The PDK used here is IHP SG13G2 with a modified .lib file: the timing, capacitance and power values were changed, while the .lef, .gds and wire RC files are unchanged. All results below are for the modified .lib, and differ from what the original PDK gives.

--- config.mk ---
export PLATFORM = ihp-sg13g2
export DESIGN_NAME = bcd_mod60_counter
export DESIGN_NICKNAME = d
export VERILOG_FILES = /design/src/rtl/bcd_mod60_counter.sv
export SDC_FILE = /design/constraint.sdc
export NUM_CORES = 1
export LEC_CHECK = 0
export ABC_CLOCK_PERIOD_IN_PS = 1400
export BUFFER_PORTS_ARGS = -buffer_cell sg13g2_buf_4
export CAP_MARGIN = 5
export CORE_AREA = 20 20 83 86
export CTS_CLUSTER_SIZE = 6
export DETAILED_ROUTE_END_ITERATION = 6
export DIE_AREA = 0 0 103 106
export HOLD_SLACK_MARGIN = 0.03
export LIB_FILES = /design/modified/sg13g2_stdcell_typ_1p20V_25C.lib
export PLACE_DENSITY = 0.52
export SYNTH_ARGS = -nofsm -noshare
export SYNTH_HDL_FRONTEND = slang
export SYNTH_SLANG_ARGS = --single-unit
--- constraint.sdc ---
create_clock -name clk -period 1.4 [get_ports clk]
set_input_delay 0.07 -clock clk [delete_from_list [all_inputs] [get_ports clk]]
set_output_delay 0.07 -clock clk [all_outputs]
set_load 0.02 [all_outputs]
--- src/rtl/bcd_mod60_counter.sv ---
// -----------------------------------------------------------------------------
// bcd_mod60_counter
//
// Two-digit BCD modulo-MODULO counter (minutes stage of the watch controller).
// Counts on a one-cycle tick while running, emits a one-cycle carry on a
// tick-driven wrap, and supports run/stop/clear control plus a manual adjust
// button that steps the digits while the counter is not running.
//
// Parameters:
//   MODULO        count range 0..MODULO-1 (legal 2..100, default 60)
//
// Ports:
//   clk           system clock, all state on the rising edge
//   reset         asynchronous active-low reset
//   tick          one-cycle count enable
//   start_resume  level, requests counting
//   stop          level, requests pause
//   clear         synchronous clear to 00 and IDLE
//   adjust        debounced button level; rising edge steps +1 when not running
//   ones          BCD ones digit
//   tens          BCD tens digit
//   cout          one-cycle carry after a tick-driven wrap
//   running       high while the FSM is in RUN
//   dbg_state     current FSM state (0 IDLE, 1 RUN, 2 PAUSED)
//
// Control handshake: there is no valid/ready pair here; tick and the adjust
// edge are single-cycle qualifiers sampled on the rising edge, and every
// output is registered so it reflects the result of the previous edge.
// -----------------------------------------------------------------------------
module bcd_mod60_counter #(
  parameter int unsigned MODULO = 60
) (
  input  logic       clk,
  input  logic       reset,
  input  logic       tick,
  input  logic       start_resume,
  input  logic       stop,
  input  logic       clear,
  input  logic       adjust,
  output logic [3:0] ones,
  output logic [3:0] tens,
  output logic       cout,
  output logic       running,
  output logic [1:0] dbg_state
);

  typedef enum logic [1:0] {
    S_IDLE   = 2'd0,
    S_RUN    = 2'd1,
    S_PAUSED = 2'd2
  } state_t;

  // Digit pattern of the terminal value MODULO-1, fixed at elaboration.
  localparam logic [3:0] MAX_TENS = 4'((MODULO - 1) / 10);
  localparam logic [3:0] MAX_ONES = 4'((MODULO - 1) % 10);

  state_t     state_q, state_d;
  logic [3:0] ones_q, ones_d;
  logic [3:0] tens_q, tens_d;
  logic       cout_q, cout_d;
  logic       running_q, running_d;
  logic       adjust_q, adjust_d;

  logic       adj_pulse;
  logic       count_en;
  logic       adj_en;
  logic       at_max;
  logic [3:0] ones_inc;
  logic [3:0] tens_inc;

  // ---------------------------------------------------------------------------
  // State register (FSM plus datapath flops)
  // ---------------------------------------------------------------------------
  always_ff @(posedge clk or negedge reset) begin
    if (!reset) begin
      state_q   <= S_IDLE;
      ones_q    <= 4'd0;
      tens_q    <= 4'd0;
      cout_q    <= 1'b0;
      running_q <= 1'b0;
      adjust_q  <= 1'b0;
    end else begin
      state_q   <= state_d;
      ones_q    <= ones_d;
      tens_q    <= tens_d;
      cout_q    <= cout_d;
      running_q <= running_d;
      adjust_q  <= adjust_d;
    end
  end

  // ---------------------------------------------------------------------------
  // Next-state logic: clear > stop > start_resume
  // ---------------------------------------------------------------------------
  always_comb begin
    state_d = state_q;
    if (clear) begin
      state_d = S_IDLE;
    end else begin
      case (state_q)
        S_IDLE:   if (start_resume && !stop) state_d = S_RUN;
        // RUN is held only while start_resume stays high.
        S_RUN:    if (stop || !start_resume) state_d = S_PAUSED;
        S_PAUSED: if (start_resume && !stop) state_d = S_RUN;
        default:  state_d = S_IDLE;
      endcase
    end
  end

  // ---------------------------------------------------------------------------
  // Output / datapath logic
  // ---------------------------------------------------------------------------
  always_comb begin
    adjust_d  = adjust;
    adj_pulse = adjust & ~adjust_q;

    // Counting looks at the registered state, so a tick on the IDLE->RUN
    // edge is ignored.
    count_en  = (state_q == S_RUN) && tick && !stop && !clear;
    adj_en    = (state_q != S_RUN) && adj_pulse && !clear;

    at_max    = (ones_q == MAX_ONES) && (tens_q == MAX_TENS);

    ones_inc  = ones_q + 4'd1;
    tens_inc  = tens_q;
    if (at_max) begin
      ones_inc = 4'd0;
      tens_inc = 4'd0;
    end else if (ones_q == 4'd9) begin
      ones_inc = 4'd0;
      tens_inc = tens_q + 4'd1;
    end

    ones_d = ones_q;
    tens_d = tens_q;
    cout_d = 1'b0;
    if (clear) begin
      ones_d = 4'd0;
      tens_d = 4'd0;
    end else if (count_en || adj_en) begin
      ones_d = ones_inc;
      tens_d = tens_inc;
      // Adjust wraps silently so the hour stage is set independently.
      cout_d = count_en && at_max;
    end

    running_d = (state_d == S_RUN);
  end

  assign ones      = ones_q;
  assign tens      = tens_q;
  assign cout      = cout_q;
  assign running   = running_q;
  assign dbg_state = state_q;

endmodule

--- ihp-sg13g2_excerpts/config.mk ---
# Some lines of ihp-sg13g2/config.mk
# The design's config.mk overrides what is set with ?=.
export DONT_USE_CELLS += \
sg13g2_lgcp_1 \
sg13g2_sighold \
sg13g2_slgcp_1 \
sg13g2_dfrbp_2
export CORE_MARGIN ?= 17.5
export PLACE_DENSITY ?= 0.65
export MIN_ROUTING_LAYER    ?= Metal2
export MAX_ROUTING_LAYER    ?= Metal5
--- ihp-sg13g2_excerpts/tech.lef ---
# Some lines of ihp-sg13g2/lef/sg13g2_tech.lef
LAYER Metal1
  TYPE ROUTING ;
  DIRECTION HORIZONTAL ;
  PITCH 0.42 ;
  WIDTH 0.16 ;
END Metal1
LAYER Metal2
  TYPE ROUTING ;
  DIRECTION VERTICAL ;
  PITCH 0.48 ;
  WIDTH 0.20 ;
END Metal2
LAYER Metal3
  TYPE ROUTING ;
  DIRECTION HORIZONTAL ;
  PITCH 0.42 ;
  WIDTH 0.20 ;
END Metal3
LAYER Metal4
  TYPE ROUTING ;
  DIRECTION VERTICAL ;
  PITCH 0.48 ;
  WIDTH 0.20 ;
END Metal4
LAYER Metal5
  TYPE ROUTING ;
  DIRECTION HORIZONTAL ;
  PITCH 0.42 ;
  WIDTH 0.20 ;
END Metal5
# Some lines of ihp-sg13g2/lef/sg13g2_stdcell.lef
SITE CoreSite
  CLASS CORE ;
  SIZE 0.48 BY 3.78 ;
END CoreSite
--- ihp-sg13g2_excerpts/setRC.tcl ---
# Some lines of ihp-sg13g2/setRC.tcl
# kohm/um and pF/um, for estimates until the routed wires are extracted.
set_layer_rc -layer Metal2 -resistance 2.53519E-03 -capacitance 1.69121E-04
set_layer_rc -layer Metal3 -resistance 1.54329E-03 -capacitance 1.82832E-04
set_layer_rc -layer Metal4 -resistance 6.31424E-04 -capacitance 1.66454E-04
set_layer_rc -layer Metal5 -resistance 6.84051E-04 -capacitance 8.57431E-05
set_wire_rc -signal -resistance 2.07259E-03 -capacitance 1.73072E-04
set_wire_rc -clock -resistance 2.48603E-03 -capacitance 1.44812E-04
--- ihp-sg13g2_excerpts/modified/cells.lib ---
/* modified .lib: these are not the original PDK's values */
/* Excerpt of the modified library that the flow read. Cells: for some kinds of gate, the type with
   the most instances after synthesis of the first run. It also covers part of the worst setup path
   after layout of the first run. Delay tables are given for some arcs of that path, cut to the rows
   and columns near its slews and loads. Further tables are examples, with their first few index
   points only. Other cells, attributes and tables are omitted. */
/* /design/modified/sg13g2_stdcell_typ_1p20V_25C.lib (modified) */
library (sg13g2_stdcell_typ_1p20V_25C) {
  delay_model : table_lookup;
  capacitive_load_unit (1,pf);
  leakage_power_unit : "1pW";
  time_unit : "1ns";
  voltage_unit : "1V";
  nom_voltage : 1.2;
  power_lut_template (POWER_7x7ds1) {
    variable_1 : input_transition_time;
    variable_2 : total_output_net_capacitance;
  }
  lu_table_template (TIMING_DELAY_7x7ds1) {
    variable_1 : input_net_transition;
    variable_2 : total_output_net_capacitance;
  }
  power_lut_template (passive_POWER_7x1ds1) {
    variable_1 : input_transition_time;
  }
  cell (sg13g2_a21oi_1) {
    area : 9.072;
    cell_leakage_power : 72.1205;
    pin (Y) {
      direction : "output";
      function : "!((A1*A2)+B1)";
    }
    pin (A1) {
      direction : "input";
      capacitance : 0.00195905;
    }
    pin (A2) {
      direction : "input";
      capacitance : 0.00198217;
    }
    pin (B1) {
      direction : "input";
      capacitance : 0.00187089;
    }
  }
  cell (sg13g2_a21oi_2) {
    area : 14.5152;
    pin (Y) {
      direction : "output";
      function : "!((A1*A2)+B1)";
      timing () {
        related_pin : "A1";
        timing_sense : negative_unate;
        timing_type : combinational;
        cell_rise (TIMING_DELAY_7x7ds1) {
          index_1 ("0.0186, 0.0966, 0.174");
          index_2 ("0.001, 0.0468");
          values ( \
            "0.0695834, 0.290988", \
            "0.109696, 0.343756", \
            "0.130791, 0.387974" \
          );
        }
      }
    }
    pin (A1) {
      direction : "input";
      capacitance : 0.00377848;
    }
    pin (A2) {
      direction : "input";
      capacitance : 0.00395218;
    }
    pin (B1) {
      direction : "input";
      capacitance : 0.00366607;
    }
  }
  cell (sg13g2_and2_1) {
    area : 9.072;
    cell_leakage_power : 88.0704;
    pin (X) {
      direction : "output";
      function : "(A*B)";
      timing () {
        related_pin : "A";
        timing_sense : positive_unate;
        timing_type : combinational;
        cell_rise (TIMING_DELAY_7x7ds1) {
          index_1 ("0.0186, 0.0966, 0.174");
          index_2 ("0.001, 0.0234, 0.039");
          values ( \
            "0.0722643, 0.147239, 0.194876", \
            "0.107351, 0.183387, 0.23094", \
            "0.130376, 0.207313, 0.255112" \
          );
        }
      }
    }
    pin (A) {
      direction : "input";
      capacitance : 0.00251713;
    }
    pin (B) {
      direction : "input";
      capacitance : 0.00251076;
    }
  }
  cell (sg13g2_buf_1) {
    area : 7.2576;
    cell_leakage_power : 147.825;
    pin (X) {
      direction : "output";
      function : "A";
    }
    pin (A) {
      direction : "input";
      capacitance : 0.00169754;
    }
  }
  cell (sg13g2_buf_2) {
    area : 9.072;
    pin (X) {
      direction : "output";
      function : "A";
      timing () {
        related_pin : "A";
        timing_sense : positive_unate;
        timing_type : combinational;
        cell_fall (TIMING_DELAY_7x7ds1) {
          index_1 ("0.0966, 0.174, 0.3294");
          index_2 ("0.001, 0.0468, 0.078");
          values ( \
            "0.0973287, 0.160149, 0.195372", \
            "0.121182, 0.185907, 0.221283", \
            "0.154834, 0.224317, 0.259635" \
          );
        }
      }
    }
    pin (A) {
      direction : "input";
      capacitance : 0.00196444;
    }
  }
  cell (sg13g2_dfrbpq_1) {
    area : 48.9888;
    cell_leakage_power : 387.992;
    pin (Q) {
      direction : "output";
      function : "IQ";
    }
    pin (CLK) {
      direction : "input";
      capacitance : 0.00180029;
      internal_power () {
        rise_power (passive_POWER_7x1ds1) {
          index_1 ("0.0186, 0.0966, 0.174");
          values ( \
            "0.00806416, 0.00778216, 0.00780144" \
          );
        }
      }
    }
    pin (D) {
      direction : "input";
      capacitance : 0.000922753;
    }
    pin (RESET_B) {
      direction : "input";
      capacitance : 0.00330633;
    }
    ff (IQ,IQN) {
      clear : "RESET_B'";
      clocked_on : "CLK";
      next_state : "D";
    }
  }
  cell (sg13g2_dfrbpq_2) {
    area : 50.8032;
    pin (Q) {
      direction : "output";
      function : "IQ";
      timing () {
        related_pin : "CLK";
        timing_sense : non_unate;
        timing_type : rising_edge;
        cell_rise (TIMING_DELAY_7x7ds1) {
          index_1 ("0.0186, 0.0966, 0.174");
          index_2 ("0.001, 0.0468");
          values ( \
            "0.214373, 0.306234", \
            "0.262436, 0.354285", \
            "0.295315, 0.387144" \
          );
        }
      }
    }
    pin (CLK) {
      direction : "input";
      capacitance : 0.00180639;
    }
    pin (D) {
      direction : "input";
      capacitance : 0.000925132;
    }
    pin (RESET_B) {
      direction : "input";
      capacitance : 0.00333497;
    }
    ff (IQ,IQN) {
      clear : "RESET_B'";
      clocked_on : "CLK";
      next_state : "D";
    }
  }
  cell (sg13g2_inv_1) {
    area : 5.4432;
    cell_leakage_power : 38.432;
    pin (Y) {
      direction : "output";
      function : "!(A)";
      timing () {
        related_pin : "A";
        timing_sense : negative_unate;
        timing_type : combinational;
        cell_rise (TIMING_DELAY_7x7ds1) {
          index_1 ("0.0186, 0.0966, 0.174");
          index_2 ("0.001, 0.0234");
          values ( \
            "0.0203591, 0.0840479", \
            "0.0394351, 0.126105", \
            "0.0489647, 0.15942" \
          );
        }
      }
    }
    pin (A) {
      direction : "input";
      capacitance : 0.00272408;
    }
  }
  cell (sg13g2_mux2_1) {
    area : 18.144;
    cell_leakage_power : 229.095;
    pin (X) {
      direction : "output";
      function : "(!S*A0)+(S*A1)";
      timing () {
        related_pin : "A0";
        timing_sense : positive_unate;
        timing_type : combinational;
        cell_rise (TIMING_DELAY_7x7ds1) {
          index_1 ("0.0186, 0.0966");
          index_2 ("0.001, 0.0234");
          values ( \
            "0.0839835, 0.159055", \
            "0.121735, 0.19716" \
          );
        }
      }
      internal_power () {
        related_pin : "S";
        rise_power (POWER_7x7ds1) {
          index_1 ("0.0186, 0.0966, 0.174");
          index_2 ("0.001, 0.0234, 0.039");
          values ( \
            "0.00789679, 0.00822791, 0.00825184", \
            "0.00781732, 0.00813166, 0.00818246", \
            "0.00779018, 0.00804292, 0.00809651" \
          );
        }
      }
    }
    pin (A0) {
      direction : "input";
      capacitance : 0.00261372;
    }
    pin (A1) {
      direction : "input";
      capacitance : 0.00271153;
    }
    pin (S) {
      direction : "input";
      capacitance : 0.00474729;
    }
  }
  cell (sg13g2_nand2b_1) {
    area : 9.072;
    cell_leakage_power : 90.0326;
    pin (Y) {
      direction : "output";
      function : "!(!A_N*B)";
    }
    pin (A_N) {
      direction : "input";
      capacitance : 0.00172648;
    }
    pin (B) {
      direction : "input";
      capacitance : 0.00232953;
    }
  }
  cell (sg13g2_nand4_1) {
    area : 10.8864;
    pin (Y) {
      direction : "output";
      function : "!(A*B*C*D)";
      timing () {
        related_pin : "A";
        timing_sense : negative_unate;
        timing_type : combinational;
        cell_fall (TIMING_DELAY_7x7ds1) {
          index_1 ("0.0966, 0.174, 0.3294");
          index_2 ("0.001, 0.0234");
          values ( \
            "0.0949435, 0.307231", \
            "0.115941, 0.345129", \
            "0.145994, 0.413619" \
          );
        }
      }
    }
    pin (A) {
      direction : "input";
      capacitance : 0.00221069;
    }
    pin (B) {
      direction : "input";
      capacitance : 0.00231796;
    }
    pin (C) {
      direction : "input";
      capacitance : 0.00233238;
    }
    pin (D) {
      direction : "input";
      capacitance : 0.00230949;
    }
  }
  cell (sg13g2_nor2b_1) {
    area : 9.072;
    cell_leakage_power : 153.704;
    pin (Y) {
      direction : "output";
      function : "!(A+!B_N)";
    }
    pin (A) {
      direction : "input";
      capacitance : 0.00271884;
    }
    pin (B_N) {
      direction : "input";
      capacitance : 0.00210731;
    }
  }
  cell (sg13g2_nor2b_2) {
    area : 12.7008;
    pin (Y) {
      direction : "output";
      function : "!(A+!B_N)";
      timing () {
        related_pin : "B_N";
        timing_sense : positive_unate;
        timing_type : combinational;
        cell_rise (TIMING_DELAY_7x7ds1) {
          index_1 ("0.0186, 0.0966");
          index_2 ("0.001, 0.0468");
          values ( \
            "0.142974, 0.389447", \
            "0.212183, 0.458871" \
          );
        }
      }
    }
    pin (A) {
      direction : "input";
      capacitance : 0.00527463;
    }
    pin (B_N) {
      direction : "input";
      capacitance : 0.00249284;
    }
  }
  cell (sg13g2_o21ai_1) {
    area : 9.072;
    cell_leakage_power : 163.366;
    pin (Y) {
      direction : "output";
      function : "!((A1+A2)*B1)";
      timing () {
        related_pin : "A1";
        timing_sense : negative_unate;
        timing_type : combinational;
        cell_rise (TIMING_DELAY_7x7ds1) {
          index_1 ("0.0186, 0.0966, 0.174");
          index_2 ("0.001, 0.0234, 0.039");
          values ( \
            "0.108952, 0.364512, 0.539504", \
            "0.155418, 0.417332, 0.592785", \
            "0.185631, 0.462537, 0.638632" \
          );
        }
      }
      internal_power () {
        related_pin : "B1";
        rise_power (POWER_7x7ds1) {
          index_1 ("0.0186, 0.0966");
          index_2 ("0.001, 0.0234");
          values ( \
            "0.00188149, 0.00245205", \
            "0.0017111, 0.00218983" \
          );
        }
      }
    }
    pin (A1) {
      direction : "input";
      capacitance : 0.00236009;
    }
    pin (A2) {
      direction : "input";
      capacitance : 0.00233842;
    }
    pin (B1) {
      direction : "input";
      capacitance : 0.00224674;
    }
  }
  cell (sg13g2_or4_1) {
    area : 14.5152;
    cell_leakage_power : 155.136;
    pin (X) {
      direction : "output";
      function : "(A+B+C+D)";
      timing () {
        related_pin : "D";
        timing_sense : positive_unate;
        timing_type : combinational;
        cell_fall (TIMING_DELAY_7x7ds1) {
          index_1 ("0.0186, 0.0966");
          index_2 ("0.001, 0.0234");
          values ( \
            "0.263141, 0.425311", \
            "0.311497, 0.474329" \
          );
        }
      }
    }
    pin (A) {
      direction : "input";
      capacitance : 0.00181149;
    }
    pin (B) {
      direction : "input";
      capacitance : 0.001748;
    }
    pin (C) {
      direction : "input";
      capacitance : 0.00172507;
    }
    pin (D) {
      direction : "input";
      capacitance : 0.0016676;
    }
  }
  cell (sg13g2_xnor2_1) {
    area : 14.5152;
    cell_leakage_power : 165.552;
    pin (Y) {
      direction : "output";
      function : "!(A^B)";
      timing () {
        related_pin : "A";
        timing_sense : non_unate;
        timing_type : combinational;
        cell_rise (TIMING_DELAY_7x7ds1) {
          index_1 ("0.0186, 0.0966, 0.174");
          index_2 ("0.001, 0.0234");
          values ( \
            "0.0935613, 0.320634", \
            "0.140933, 0.375963", \
            "0.170361, 0.423751" \
          );
        }
      }
    }
    pin (A) {
      direction : "input";
      capacitance : 0.00444121;
    }
    pin (B) {
      direction : "input";
      capacitance : 0.00401976;
    }
  }
}
Results with the modified .lib:
# Word level (Yosys, flattened, before mapping)
# Index checks and enable logic that the tools add are counted.
[classes] n_eq_ne=6 n_addsub=2 reduce_logical=18 bitwise=2 muxes=14
[ops] cell="$mux W4" n=8
[ops] cell="$add A4 B1 Y4 const B" n=2
[ops] cell="$logic_and A1 B1 Y1" n=8
[ops] cell="$mux W2" n=3
[ops] cell="$eq A2 B1 Y1 const B" n=2
[ops] cell="$eq A4 B3 Y1 const B" n=1
[ops] cell="$eq A4 B4 Y1 const B" n=1
[ops] cell="$pmux W2 S2" n=1
[ops] cell="$logic_not A1 Y1" n=3
[ops] cell="$reduce_bool A3 Y1" n=1
[ops] cell="$eq A2 B2 Y1 const B" n=1
[ops] cell="$logic_not A2 Y1" n=1
[ops] cell="$logic_or A1 B1 Y1" n=2
[ops] cell="$mux W1" n=2
[ops] cell="$ne A2 B1 Y1 const B" n=1
[ops] cell="$reduce_and A2 Y1" n=1
[ops] cell="$reduce_bool A2 Y1" n=1
[ops] cell="$reduce_or A2 Y1" n=1
[ops] cell="$and A1 B1 Y1" n=1
[ops] cell="$not A1 Y1" n=1
[totals] input_bits=7 regBits=13 word_cells=48 out_inout_bits=12

# Longest topological paths before layout
# Gate-level depths: netlist of the first run.
[depth] word_depth=7 ltp_mapped=5

# Worst setup path after synthesis of the first run
# Ideal clock, no wire load.
[synth_timing] kind="register -> register" from="register ones_q[3], in the netlist ones[3]" to="register tens_q[1], in the netlist tens[1]" stages_incl_launch_ff=5 setup_ns=0.168 slack_ns=-0.156 synth_period_minus_slack_ns=1.556 t_arrival_ns=1.388 n_path_buf=0 cell_sequence="dfrbpq_1 nor2b_2 nand4_1 or4_1 a21oi_2"
[synth_via] elab_chain_cells=5 word_cells_on_any_way=7
[synth_lines] item="start: declaration" line="58" text="logic [3:0] ones_q, ones_d;"
[synth_lines] item="start signal: assignment" line="84" text="ones_q <= ones_d;"
[synth_lines] item="$eq A4 B4 Y1 *" line="122, 129"
[synth_lines] item="$logic_and A1 B1 Y1" line="122" text="at_max = (ones_q == MAX_ONES) && (tens_q == MAX_TENS);"
[synth_lines] item="$mux W4" line="126" text="if (at_max) begin"
[synth_lines] item="$mux W4" line="140" text="end else if (count_en || adj_en) begin"
[synth_lines] item="$mux W4" line="137" text="if (clear) begin"
[synth_lines] item="end signal: assignment" line="85" text="tens_q <= tens_d;"
[synth_lines] item="end: declaration" line="59" text="logic [3:0] tens_q, tens_d;"
# Every way passes the cells marked *; elsewhere a longest branch is shown, timed or not. The select of a mux whose other input is x is not followed.
# A chain may end at the register's enable or synchronous reset.

# Worst setup path after layout of the first run
# Same ends and word-level chain as after synthesis.

# The excerpt's cells in the synthesized netlist of the first run
[synth_cell_usage] cell="dfrbpq_1" n=12 total_area_um2=587.9
[synth_cell_usage] cell="o21ai_1" n=6 total_area_um2=54.4
[synth_cell_usage] cell="nand2b_1" n=5 total_area_um2=45.4
[synth_cell_usage] cell="nor2b_1" n=5 total_area_um2=45.4
[synth_cell_usage] cell="inv_1" n=5 total_area_um2=27.2
[synth_cell_usage] cell="mux2_1" n=4 total_area_um2=72.6
[synth_cell_usage] cell="a21oi_1" n=3 total_area_um2=27.2
[synth_cell_usage] cell="buf_1" n=3 total_area_um2=21.8
[synth_cell_usage] cell="nand4_1" n=2 total_area_um2=21.8
[synth_cell_usage] cell="a21oi_2" n=1 total_area_um2=14.5
[synth_cell_usage] cell="or4_1" n=1 total_area_um2=14.5
[synth_cell_usage] cell="xnor2_1" n=1 total_area_um2=14.5
[synth_cell_usage] cell="nor2b_2" n=1 total_area_um2=12.7
[synth_cell_usage] cell="and2_1" n=1 total_area_um2=9.1
[synth_cell_usage] cell="types not in the excerpt (10)" n=20 total_area_um2=186.8
[synth_cell_usage] cell="all cells" n=70 total_area_um2=1155.7

# Cell delays on the worst setup path of the routed design of the first run
# With extracted wires. A load is pins plus wire; the timer also models wire resistance, so a delay can differ from the table's value at that load.
[layout_path_start] kind="register -> register" launch_clk_at_ns=0.1610
[layout_arcs] cell="dfrbpq_2" arc="CLK->Q" edges="rise->rise" input_wire_delay_ns=0.0000 in_slew_ns=0.0631 load_cap_pF=0.0188 arc_delay_ns=0.2774
[layout_arcs] cell="nor2b_2" arc="B_N->Y" edges="rise->rise" input_wire_delay_ns=0.0002 in_slew_ns=0.0648 load_cap_pF=0.0101 arc_delay_ns=0.2330
[layout_arcs] cell="nand4_1" arc="A->Y" edges="rise->fall" input_wire_delay_ns=0.0001 in_slew_ns=0.1117 load_cap_pF=0.0042 arc_delay_ns=0.1295
[layout_arcs] cell="buf_2" arc="A->X" edges="fall->fall" input_wire_delay_ns=0.0000 in_slew_ns=0.1076 load_cap_pF=0.0190 arc_delay_ns=0.1254
[layout_arcs] cell="or4_1" arc="D->X" edges="fall->fall" input_wire_delay_ns=0.0002 in_slew_ns=0.0430 load_cap_pF=0.0044 arc_delay_ns=0.3028
[layout_arcs] cell="a21oi_2" arc="A1->Y" edges="fall->rise" input_wire_delay_ns=0.0000 in_slew_ns=0.0853 load_cap_pF=0.0015 arc_delay_ns=0.1065
[layout_capture] t_arrival_ns=1.3362 required_time_ns=1.3950 slack_ns=0.0588

Results with the modified .lib:
==> metrics.csv, run 1 <==
stage,metric,value,unit
sta,fin_crit,1341,ps
clock_tree,cts_root_buffer,buf_2,
clock_tree,clkTransAtPathRegs,60,ps
sta,slew_violations,0,
die,start_util,30.63,%
die,die_w,103,µm
worst_setup_path,end_kind,flop,
logic_synthesis,synth.area.top_cells,"dfrbpq_1 51%, mux2_1 6.3%, o21ai_1 4.7%",
global_routing,antenna_found_initial,0,
routing,wl_per_cell,24.25,µm
worst_setup_path,critPathKind,flop to flop,
pwr,ir_drop,3.004,mV
pwr,seq_power_share,68.2,%
sta,layout_setup_ws,58.79,ps
worst_setup_path,startpoint_type,flop,
worst_setup_path,required,1400,ps
pwr,switching_power,0.08997,mW
global_routing,grt_max_degree,9,
clock_tree,clockBufferDepth,2,
sta,fmax,745.6,MHz
die,rows,16,
pwr,total_power,0.5089,mW
sta,drv_fanout,0,
logic_synthesis,muxShareOfSynthArea,6.280,%
cells_and_area,n_antenna_cell,0,
cells_and_area,final_common_cell,buf_4,
sta,setup_violations,0,
cells_and_area,most-common-layout-cells,"18 x buf_4, 9 x dfrbpq_1, 9 x buf_1",
clock_tree,clock_latency,160,ps
routing,wl,2401,µm
worst_setup_path,r2r_end,tens[1],
clock_tree,numClockSinks,12,
placed_design,port_buffers,18,
cells_and_area,final_util,40.91,%
die,die-area,10920,µm²
logic_synthesis,synth_nets,77,
logic_synthesis,ys_ff_latch,12,
logic_synthesis,ys_warn_count,1,
logic_synthesis,synth_cell_types,24,
logic_synthesis,synth_compound_area_share,10.52,%
logic_synthesis,syn_area,1156,µm²
worst_hold_path,worstHoldEndpoint,tens[1],
logic_synthesis,synth_xor_area_share,1.256,%
global_routing,grt_pass1_vias,651,
routing,route.detailed.drc,0,
worst_setup_path,path_max_fanout,4,
logic_synthesis,synth_comb_area_leader,simple AND/OR/NAND/NOR gates,
die,die_h,106,µm
sta,timing.setup.tns,0,ps
logic_synthesis,yosys.area_share.simple,26.22,%
cells_and_area,syn_to_final_growth,33.59,%
sta,fin_skew,8.837,ps
cells_and_area,drive_gt1_share,31.31,%
pwr,power_density,329.6,nW/µm²
sta,finalHoldViolCount,0,
worst_setup_path,r2r_start,ones[3],
worst_hold_path,hp-start,clear,
logic_synthesis,syn_inst,70,
sta,tightest_slew,221.2,ps
die,well_tap_count,0,
placed_design,dpl_worst_slack,22.81,ps
logic_synthesis,yosysSeqAreaShare,50.87,%
routing,viasPerCell,6.061,
routing,drt-pass1-iter-count,2,
clock_tree,cts_max_level,1,
worst_setup_path,crit_chain,"nor2b_2, nand4_1, buf_2, or4_1, a21oi_2",
routing,num_vias,600,
logic_synthesis,yosysTopAreaCellShare,50.87,%
placed_design,hpwl,1866,µm
worst_hold_path,worstHoldPathCells,2,
sta,finalCritPeriodShare,95.80,%
pwr,combPwrFrac,10.8,%
pwr,internal_power,0.4188,mW
pwr,swShare,17.68,%
cells_and_area,nNetsFinal,107,
pwr,cellLeakagePower,125.4,nW
sta,slew_headroom,91.18,%
outcome,status,finished clean,
pwr,p_clk_share,21.0,%
die,fp.coreArea,3774,µm²
clock_tree,numCtsBuffers,3,
routing,drtAntennaViolNets,0,
cells_and_area,nFillCells,250,
logic_synthesis,avgSynthCellArea,16.51,µm²
clock_tree,cts_tree,built,
worst_setup_path,cp_slowest_stage_delay,300,ps
global_routing,gr-usage-all-layers,3.266,%
worst_setup_path,crit_slowest_cell,or4_1,
logic_synthesis,synth_ff_type,dfrbpq_1,
die,io_pins,19,
worst_setup_path,critPathArrivalTime,1340,ps
logic_synthesis,yosys.area.top_type,dfrbpq_1,
worst_hold_path,hold_class,input port to flop,
placed_design,place_congestion,0.4888,
global_routing,gr-total-overflow,0,
worst_setup_path,rrSetupSlack,60,ps
routing,drt_iter0_drc,17,
flow_run,cap_violations,0,
worst_setup_path,r2r_cells,5,
global_routing,grt_pass1_wl,3902,µm
-- power by group through the flow --
stage               combinational (mW)  sequential, mW  clock [mW]
global placement                0.0532           0.353           0
detailed placement              0.0530           0.353           0
global route                    0.0599           0.347       0.126
finish                          0.0549           0.347       0.107
CTS                             0.0549           0.347       0.112
floorplan                       0.0207           0.356           0
-- registers in the layout, summed over array words and instances, names as in the netlist --
signal	count
running	1
dbg_state	1
ones	4
cout	1
adjust_q	1
tens	4
-- per-stage QoR --
stage                     cell area (µm²)  cells  hold WS [ps]
after floorplan                      1161     70         111.3
after global placement               1452     92         179.3
after detailed placement             1452     92         180.6
after CTS                            1511     98         78.27
after global routing                 1544     99         68.19
final                                1544     99         83.39
-- critical path: cells and delay by family (launching register included) --
kind | cells | cell delay, ps
buffers and inverters | 1 | 130
DFF | 1 | 280
AOI/OAI and AO/OA | 1 | 110
and+or+nand+nor | 3 | 660
-- timing repair --
item	in CTS	in global routing
pin swaps	0	1
endpoints found under the setup margin	3	3
setup buffers	1	1
hold buffers	1	0
endpoints found under the hold margin	1	0
resized for setup	0	3
-- layout make-up --
type | count | area (µm²) | share of cell area [%]
clock buffer | 4 | 34.47 | 2.233
sequential | 12 | 593.3 | 38.43
inverter | 6 | 34.47 | 2.233
timing repair buffer | 28 | 344.7 | 22.33
multi-input combinational | 49 | 537.1 | 34.78
-- worst max-delay path by stage --
stage	startpoint	end	slack, ps	cells after the start
2_1_floorplan	ones[3]	tens[1]	7	4
3_3_place_gp	ones[3]	tens[3]	30	4
3_5_place_dp	ones[3]	tens[3]	20	4
4_1_cts	ones[3]	tens[2]	60	6
5_1_grt	ones[3]	tens[2]	-2	6
6_report	ones[3]	tens[1]	60	5
-- Yosys cell counts (2+ instances only) --
cell	number
dfrbpq_1	12
o21ai_1	6
inv_1	5
nand2b_1	5
nor2_1	5
nor2b_1	5
nor3_1	5
mux2_1	4
a21oi_1	3
buf_1	3
nand3_1	2
nand4_1	2
nor4_1	2
-- kinds of logic (layout without fill, tap and decap cells) --
kind of cell | after synthesis | count (layout)
simple gates | 32 | 32
compound gates | 12 | 12
flops | 12 | 12
buf+inv | 9 | 38
mux | 4 | 4
xor+xnor | 1 | 1
-- per-layer routing --
metal / track usage (%) / up-vias / routed length (µm)
Metal3: 5.332 / 7 / 1143
Metal2: 8.138 / 281 / 1219
Metal4: 0 / 0 / 38
Metal5: 0 / - / 0
Metal1: - / 312 / -
Note: power is estimated with default switching activity, not from simulation.
==> run 2, diff against run 1 <==
--- a/config.mk
+++ b/config.mk
@@ -8,13 +8,16 @@
 export ABC_CLOCK_PERIOD_IN_PS = 1400
 export BUFFER_PORTS_ARGS = -buffer_cell sg13g2_buf_4
 export CAP_MARGIN = 5
-export CORE_AREA = 20 20 83 86
+export CELL_PAD_IN_SITES_DETAIL_PLACEMENT = 1
+export CELL_PAD_IN_SITES_GLOBAL_PLACEMENT = 2
+export CORE_MARGIN = 20
+export CORE_UTILIZATION = 29
 export CTS_CLUSTER_SIZE = 6
 export DETAILED_ROUTE_END_ITERATION = 6
-export DIE_AREA = 0 0 103 106
+export GPL_TIMING_DRIVEN = 0
 export HOLD_SLACK_MARGIN = 0.03
 export LIB_FILES = /design/modified/sg13g2_stdcell_typ_1p20V_25C.lib
-export PLACE_DENSITY = 0.52
+export PLACE_DENSITY = 0.74
 export SYNTH_ARGS = -nofsm -noshare
 export SYNTH_HDL_FRONTEND = slang
 export SYNTH_SLANG_ARGS = --single-unit
Results with the modified .lib:
==> metrics.csv, run 2 (synthesis gave the netlist of run 1 again) <==
stage,metric,value,unit,change
outcome,status,finished clean,,unchanged
pwr,power_density,331.4,nW/µm²,was 329.6 nW/µm²
cells_and_area,syn_to_final_growth,34.54,%,was 33.59%
global_routing,grt_pass1_wl,3916,µm,was 3902 µm
cells_and_area,drive_gt1_share,32.00,%,was 31.31%
sta,layout_setup_ws,48.63,ps,was 58.79 ps
sta,fin_skew,0.9107,ps,was 8.837 ps
clock_tree,clock_latency,160,ps,about the same
global_routing,gr-usage-all-layers,3.451,%,was 3.266%
placed_design,place_congestion,0.5049,,was 0.4888
routing,routed.top_layer,Metal4,,unchanged
worst_setup_path,critPathArrivalTime,1350,ps,was 1340 ps
worst_setup_path,cp_slowest_stage_delay,310,ps,was 300 ps
global_routing,grt_pass1_vias,625,,was 651
die,well_tap_count,0,,unchanged
pwr,cellLeakagePower,109.4,nW,was 125.4 nW
clock_tree,cts_root_buffer,buf_2,,unchanged
routing,dr_wl_metal3,1345,µm,was 1143 µm
placed_design,dpl_worst_slack,-194.2,ps,was 22.81 ps
routing,drt_iter0_drc,26,,was 17
die,rows,15,,was 16
routing,wl,2541,µm,was 2401 µm
worst_setup_path,path_max_fanout,4,,unchanged
worst_setup_path,startpoint_type,flop,,unchanged
sta,fin_crit,1351,ps,was 1341 ps
die,fp.coreArea,3565,µm²,was 3774 µm²
clock_tree,numClockSinks,12,,unchanged
sta,slew_violations,0,,unchanged
routing,drt-pass1-iter-count,4,,was 2
worst_setup_path,crit_buf_inv,1,,unchanged
global_routing,grt_max_degree,9,,unchanged
routing,route.detailed.drc,0,,unchanged
placed_design,port_buffers,18,,unchanged
sta,fmax,740.0,MHz,was 745.6 MHz
worst_setup_path,critPathKind,flop to flop,,unchanged
sta,tightest_slew,209.9,ps,was 221.2 ps
routing,viasPerCell,5.930,,was 6.061
sta,timing.setup.tns,0,ps,unchanged
routing,wl_per_cell,25.41,µm,was 24.25 µm
pwr,ir_drop,0.9695,mV,was 3.004 mV
die,io_pins,19,,unchanged
placed_design,hpwl,1924,µm,was 1866 µm
sta,slew_headroom,91.63,%,was 91.18%
sta,drv_fanout,0,,unchanged
placed_design,post_dp_cell_area,1452,µm²,unchanged
routing,metal4WireLength,36,µm,was 38 µm
cells_and_area,stdcell_count,100,,was 99
worst_setup_path,crit_chain,"nor2b_2, nand4_1, buf_2, or4_1, a21oi_2",,unchanged
sta,rsz0062_at_grt,no,,
placed_design,dp.cells,92,,unchanged
worst_setup_path,end_kind,flop,,unchanged
cells_and_area,finalInstanceArea,1555,µm²,was 1544 µm²
global_routing,antenna_found_initial,0,,unchanged
cells_and_area,n_antenna_cell,0,,unchanged
die,die_w,103.1,µm,was 103 µm
cells_and_area,final_common_cell,buf_4,,unchanged
worst_setup_path,path_delay_family,simple AND/OR/NAND/NOR gates,,unchanged
flow_run,cap_violations,0,,unchanged
worst_setup_path,crit_slowest_cell,or4_1,,unchanged
sta,setup_violations,0,,unchanged
sta,finalCritPeriodShare,96.53,%,was 95.80%
clock_tree,numCtsBuffers,3,,unchanged
worst_hold_path,hold_class,input port to flop,,unchanged
cells_and_area,nNetsFinal,108,,was 107
routing,drt-metal2-wl,1159,µm,was 1219 µm
sta,finalHoldViolCount,0,,unchanged
clock_tree,cts_tree,built,,unchanged
cells_and_area,final_util,43.61,%,was 40.91%
clock_tree,clockBufferDepth,2,,unchanged
routing,drtAntennaViolNets,0,,unchanged
routing,num_vias,593,,was 600
clock_tree,clkTransAtPathRegs,60,ps,about the same
die,die-area,10640,µm²,"was 10,920 µm²"
clock_tree,cts_max_level,1,,unchanged
die,die_h,103.1,µm,was 106 µm
worst_setup_path,rrSetupSlack,50,ps,was 60 ps
die,start_util,32.42,%,was 30.63%
worst_setup_path,required,1400,ps,about the same
cells_and_area,most-common-layout-cells,"19 x buf_4, 9 x buf_1, 9 x dfrbpq_1",,"was 18 x buf_4, 9 x dfrbpq_1, 9 x buf_1"
global_routing,gr-total-overflow,0,,unchanged
[run 2: changes by cell type in the layout (fill, tap and decap cells not counted)]
cell	delta
nor4_2	-1
nor4_1	+1
nor3_2	+1
buf_4	+1
nor3_1	-1
[run 2: power breakdown]
group	total (mW)	switching, mW	internal (mW)
sequential	0.347	0.00474	0.342
combinational	0.0584	0.0285	0.0299
clock	0.110	0.0610	0.0486
total	0.515	0.0942	0.421
[run 2: timing repair]
action                                  4_1_cts  5_1_grt
endpoints found under the hold margin         1        0
endpoints found under the setup margin        5        4
setup buffers                                 3        0
gates resized for setup                       0        5
hold buffers                                  1        0
gates cloned                                  0        0
pin swaps                                     1        1
[run 2: final timing paths]
path,from,to,cells after the start
max,ones[3],tens[1],5
min,stop,running,2
max reg2reg,ones[3],tens[1],5
min reg2reg,ones[3],ones[3],2
max in group asynchronous,reset,ones[1],2
min in group asynchronous,reset,ones[3],2
[run 2: routing by layer]
layer   global-route usage [%]  up-vias
Metal5                       0        -
Metal4                       0        0
Metal3                   6.305        8
Metal2                   7.636      272
Metal1                       -      313
[run 2: metrics by stage]
stage	power (mW)	hold WS, ps
final	0.5153	92.53
after global routing	0.5364	78.71
after CTS	0.5187	88.69
after detailed placement	0.4078	177.9
after global placement	0.4049	177.3
after floorplan	0.3763	111.3
[run 2: final cells by class]
cell class / instances / area (µm²)
inverters: 6 / 34.47
flip-flops and latches: 12 / 593.3
plain buffers: 3 / 21.77
clock buffers: 4 / 34.47
fillers: 259 / 2010
multi-input cells: 49 / 533.4
repair buffers: 26 / 337.5
[run 2: worst register-to-register path, stage by stage (launching register included)]
cell and delay [ps]:
dfrbpq_2 270, nor2b_2 230, nand4_1 150, buf_2 120
or4_1 310, a21oi_2 110
==> run 3, diff against run 2 <==
==> config.mk (replaced) <==
export PLATFORM = ihp-sg13g2
export DESIGN_NAME = bcd_mod60_counter
export DESIGN_NICKNAME = d
export VERILOG_FILES = /design/src/rtl/bcd_mod60_counter.sv
export SDC_FILE = /design/constraint.sdc
export NUM_CORES = 1
export LEC_CHECK = 0
export ABC_CLOCK_PERIOD_IN_PS = 1280
export BUFFER_PORTS_ARGS = -buffer_cell sg13g2_buf_4
export CAP_MARGIN = 5
export CELL_PAD_IN_SITES_DETAIL_PLACEMENT = 0
export CELL_PAD_IN_SITES_GLOBAL_PLACEMENT = 1
export CORE_AREA = 20 20 83 86
export CTS_CLUSTER_SIZE = 6
export DETAILED_ROUTE_END_ITERATION = 6
export DIE_AREA = 0 0 103 106
export GPL_TIMING_DRIVEN = 0
export HOLD_SLACK_MARGIN = 0.03
export LIB_FILES = /design/modified/sg13g2_stdcell_typ_1p20V_25C.lib
export PLACE_DENSITY = 0.61
export SYNTH_ARGS = -nofsm -noshare
export SYNTH_HDL_FRONTEND = slang
export SYNTH_SLANG_ARGS = --single-unit
==> constraint.sdc (replaced) <==
create_clock -name clk -period 1.28 [get_ports clk]
set_input_delay 0.064 -clock clk [delete_from_list [all_inputs] [get_ports clk]]
set_output_delay 0.064 -clock clk [all_outputs]
set_load 0.02 [all_outputs]
Results with the modified .lib:
==> metrics.csv, run 3 (synthesis gave the netlist of run 1 again) <==
stage,metric,value,unit,change
outcome,status,"complete, but fails checks",,was finished clean
outcome,violations,setup timing,,
sta,finalCritPeriodShare,101.8,%,was 96.53%
worst_hold_path,hp-start,stop,,unchanged
cells_and_area,final_common_cell,buf_4,,unchanged
die,die_w,103,µm,was 103.1 µm
placed_design,hpwl,1879,µm,was 1924 µm
global_routing,metal4_usage,0,%,unchanged
worst_setup_path,r2r_cells,5,,unchanged
clock_tree,clkTransAtPathRegs,60,ps,about the same
cells_and_area,final_util,43.03,%,was 43.61%
cells_and_area,most-common-layout-cells,"18 x buf_4, 14 x buf_1, 9 x dfrbpq_1",,"was 19 x buf_4, 9 x buf_1, 9 x dfrbpq_1"
worst_setup_path,startpoint_type,flop,,unchanged
worst_setup_path,r2r_start,dbg_state[1],,was ones[3]
global_routing,grtUsagemetal3,5.201,%,was 6.305%
cells_and_area,n_antenna_cell,0,,unchanged
sta,fin_crit,1303,ps,was 1351 ps
clock_tree,clockBufferDepth,2,,unchanged
cells_and_area,syn_to_final_growth,40.50,%,was 34.54%
routing,route.detailed.drc,0,,unchanged
worst_setup_path,path_delay_family,simple AND/OR/NAND/NOR gates,,unchanged
pwr,seq_power_share,67.3,%,was 67.4%
global_routing,grt_pass1_wl,3960,µm,was 3916 µm
routing,drt-pass1-iter-count,4,,unchanged
routing,wl_per_cell,23.67,µm,was 25.41 µm
placed_design,port_buffers,18,,unchanged
sta,setup_violations,1,,was 0
routing,drtAntennaViolNets,0,,unchanged
routing,drt_iter0_drc,17,,was 26
worst_setup_path,rrSetupSlack,-20,ps,was 50 ps
die,rows,16,,was 15
die,die-area,10920,µm²,"was 10,640 µm²"
routing,viasPerCell,5.570,,was 5.930
worst_setup_path,cp_slowest_stage_delay,370,ps,was 310 ps
worst_setup_path,required,1280,ps,was 1400 ps
pwr,ir_drop,2.547,mV,was 0.9695 mV
clock_tree,cts_root_buffer,buf_2,,unchanged
sta,slew_violations,0,,unchanged
global_routing,grt_max_degree,9,,unchanged
die,start_util,30.63,%,was 32.42%
cells_and_area,nNetsFinal,115,,was 108
routing,metal4WireLength,51,µm,was 36 µm
worst_setup_path,path_max_fanout,8,,was 4
pwr,internal_power,0.4625,mW,was 0.4209 mW
routing,drt-metal2-wl,1351,µm,was 1159 µm
sta,drv_fanout,0,,unchanged
sta,slew_headroom,91.81,%,was 91.63%
sta,finalHoldViolCount,0,,unchanged
global_routing,gr-total-overflow,0,,unchanged
global_routing,gr-usage-all-layers,3.487,%,was 3.451%
sta,fin_skew,2.101,ps,was 0.9107 ps
pwr,switching_power,0.1006,mW,was 0.09423 mW
clock_tree,numClockSinks,12,,unchanged
sta,layout_setup_ws,-22.54,ps,was 48.63 ps
worst_setup_path,crit_chain,"nand2b_1, mux2_2, buf_8, or4_1, a21oi_2",,"was nor2b_2, nand4_1, buf_2, or4_1, a21oi_2"
clock_tree,cts_max_level,1,,unchanged
global_routing,grt_util_metal2,9.379,%,was 7.636%
sta,timing.setup.tns,-22.54,ps,was 0 ps
worst_setup_path,end_kind,flop,,unchanged
clock_tree,numCtsBuffers,3,,unchanged
routing,wl,2533,µm,was 2541 µm
sta,fmax,767.7,MHz,was 740.0 MHz
flow_run,cap_violations,0,,unchanged
sta,holdWs,89.40,ps,was 92.53 ps
global_routing,busiest_layer,Metal2,,unchanged
routing,dr_wl_metal3,1130,µm,was 1345 µm
pwr,p_clk_share,21.0,%,was 21.3%
die,well_tap_count,0,,unchanged
worst_hold_path,worstHoldEndpoint,running,,unchanged
pwr,cellLeakagePower,123.3,nW,was 109.4 nW
worst_setup_path,crit_slowest_cell,or4_1,,unchanged
global_routing,grt_pass1_vias,594,,was 625
cells_and_area,nFillCells,251,,was 259
cells_and_area,drive_gt1_share,32.71,%,was 32.00%
routing,num_vias,596,,was 593
pwr,swShare,17.86,%,was 18.29%
global_routing,antenna_found_initial,0,,unchanged
die,fp.coreArea,3774,µm²,was 3565 µm²
worst_hold_path,hold_class,input port to flop,,unchanged
pwr,combPwrFrac,11.8,%,was 11.3%
sta,rsz0062_at_grt,yes,,was no
worst_setup_path,r2r_end,tens[1],,unchanged
pwr,power_density,346.8,nW/µm²,was 331.4 nW/µm²
clock_tree,cts_tree,built,,unchanged
worst_setup_path,crit_buf_inv,1,,unchanged
worst_setup_path,critPathKind,flop to flop,,unchanged
placed_design,place_congestion,0.4897,,was 0.5049
die,die_h,106,µm,was 103.1 µm
clock_tree,clock_latency,160,ps,about the same
sta,tightest_slew,205.3,ps,was 209.9 ps
worst_setup_path,critPathArrivalTime,1300,ps,was 1350 ps
worst_hold_path,worstHoldPathCells,2,,unchanged
die,io_pins,19,,unchanged
worst_setup_path,critPathLaunch,dbg_state[1],,was ones[3]
==> run 3: worst max path at each step <==
stage | endpoint | cells past startpoint
floorplan | tens[1] | 4
global placement | tens[1] | 4
detailed placement | tens[1] | 4
CTS | tens[1] | 5
global route | tens[1] | 5
finish | tens[1] | 5
==> run 3: repair_timing <==
action                     4_1_cts  5_1_grt
pin swaps                        6        4
hold buffers                     1        0
setup buffers                    9        2
hold endpoints to repair         1        0
resized for setup                3        6
setup endpoints to repair        6        6
==> run 3: layout make-up <==
type / instances / area, µm² / area share [%]
Sequential cell: 12 / 593.3 / 36.54
Inverter: 6 / 34.47 / 2.123
Buffer: 2 / 14.52 / 0.8939
Timing Repair Buffer: 34 / 408.2 / 25.14
Clock buffer: 4 / 34.47 / 2.123
Multi-Input combinational cell: 49 / 538.9 / 33.18
==> run 3: power groups by stage <==
stage	Clock [mW]	Sequential [mW]	Combinational, mW
after CTS	0.121	0.379	0.0651
after global routing	0.139	0.378	0.0739
final	0.118	0.379	0.0662
after detailed placement	0	0.386	0.0591
after floorplan	0	0.389	0.0226
after global placement	0	0.386	0.0565
==> run 3: stage by stage <==
stage                     instances  area [µm²]  setup slack [ps]  power [mW]
after floorplan                  70        1161            -109.8      0.4116
after global routing            107        1624            -89.18      0.5912
after CTS                       106        1584            -75.00      0.5644
after detailed placement         92        1452            -254.2      0.4452
final                           107        1624            -22.54      0.5631
after global placement           88        1422            -236.1      0.4425
==> run 3: routing by layer <==
layer   share of wire [%]  vias to the layer above
Metal1                  -                      325
Metal4                2.0                        0
Metal2                 53                      257
Metal3                 45                       14
Metal5                  0                        -
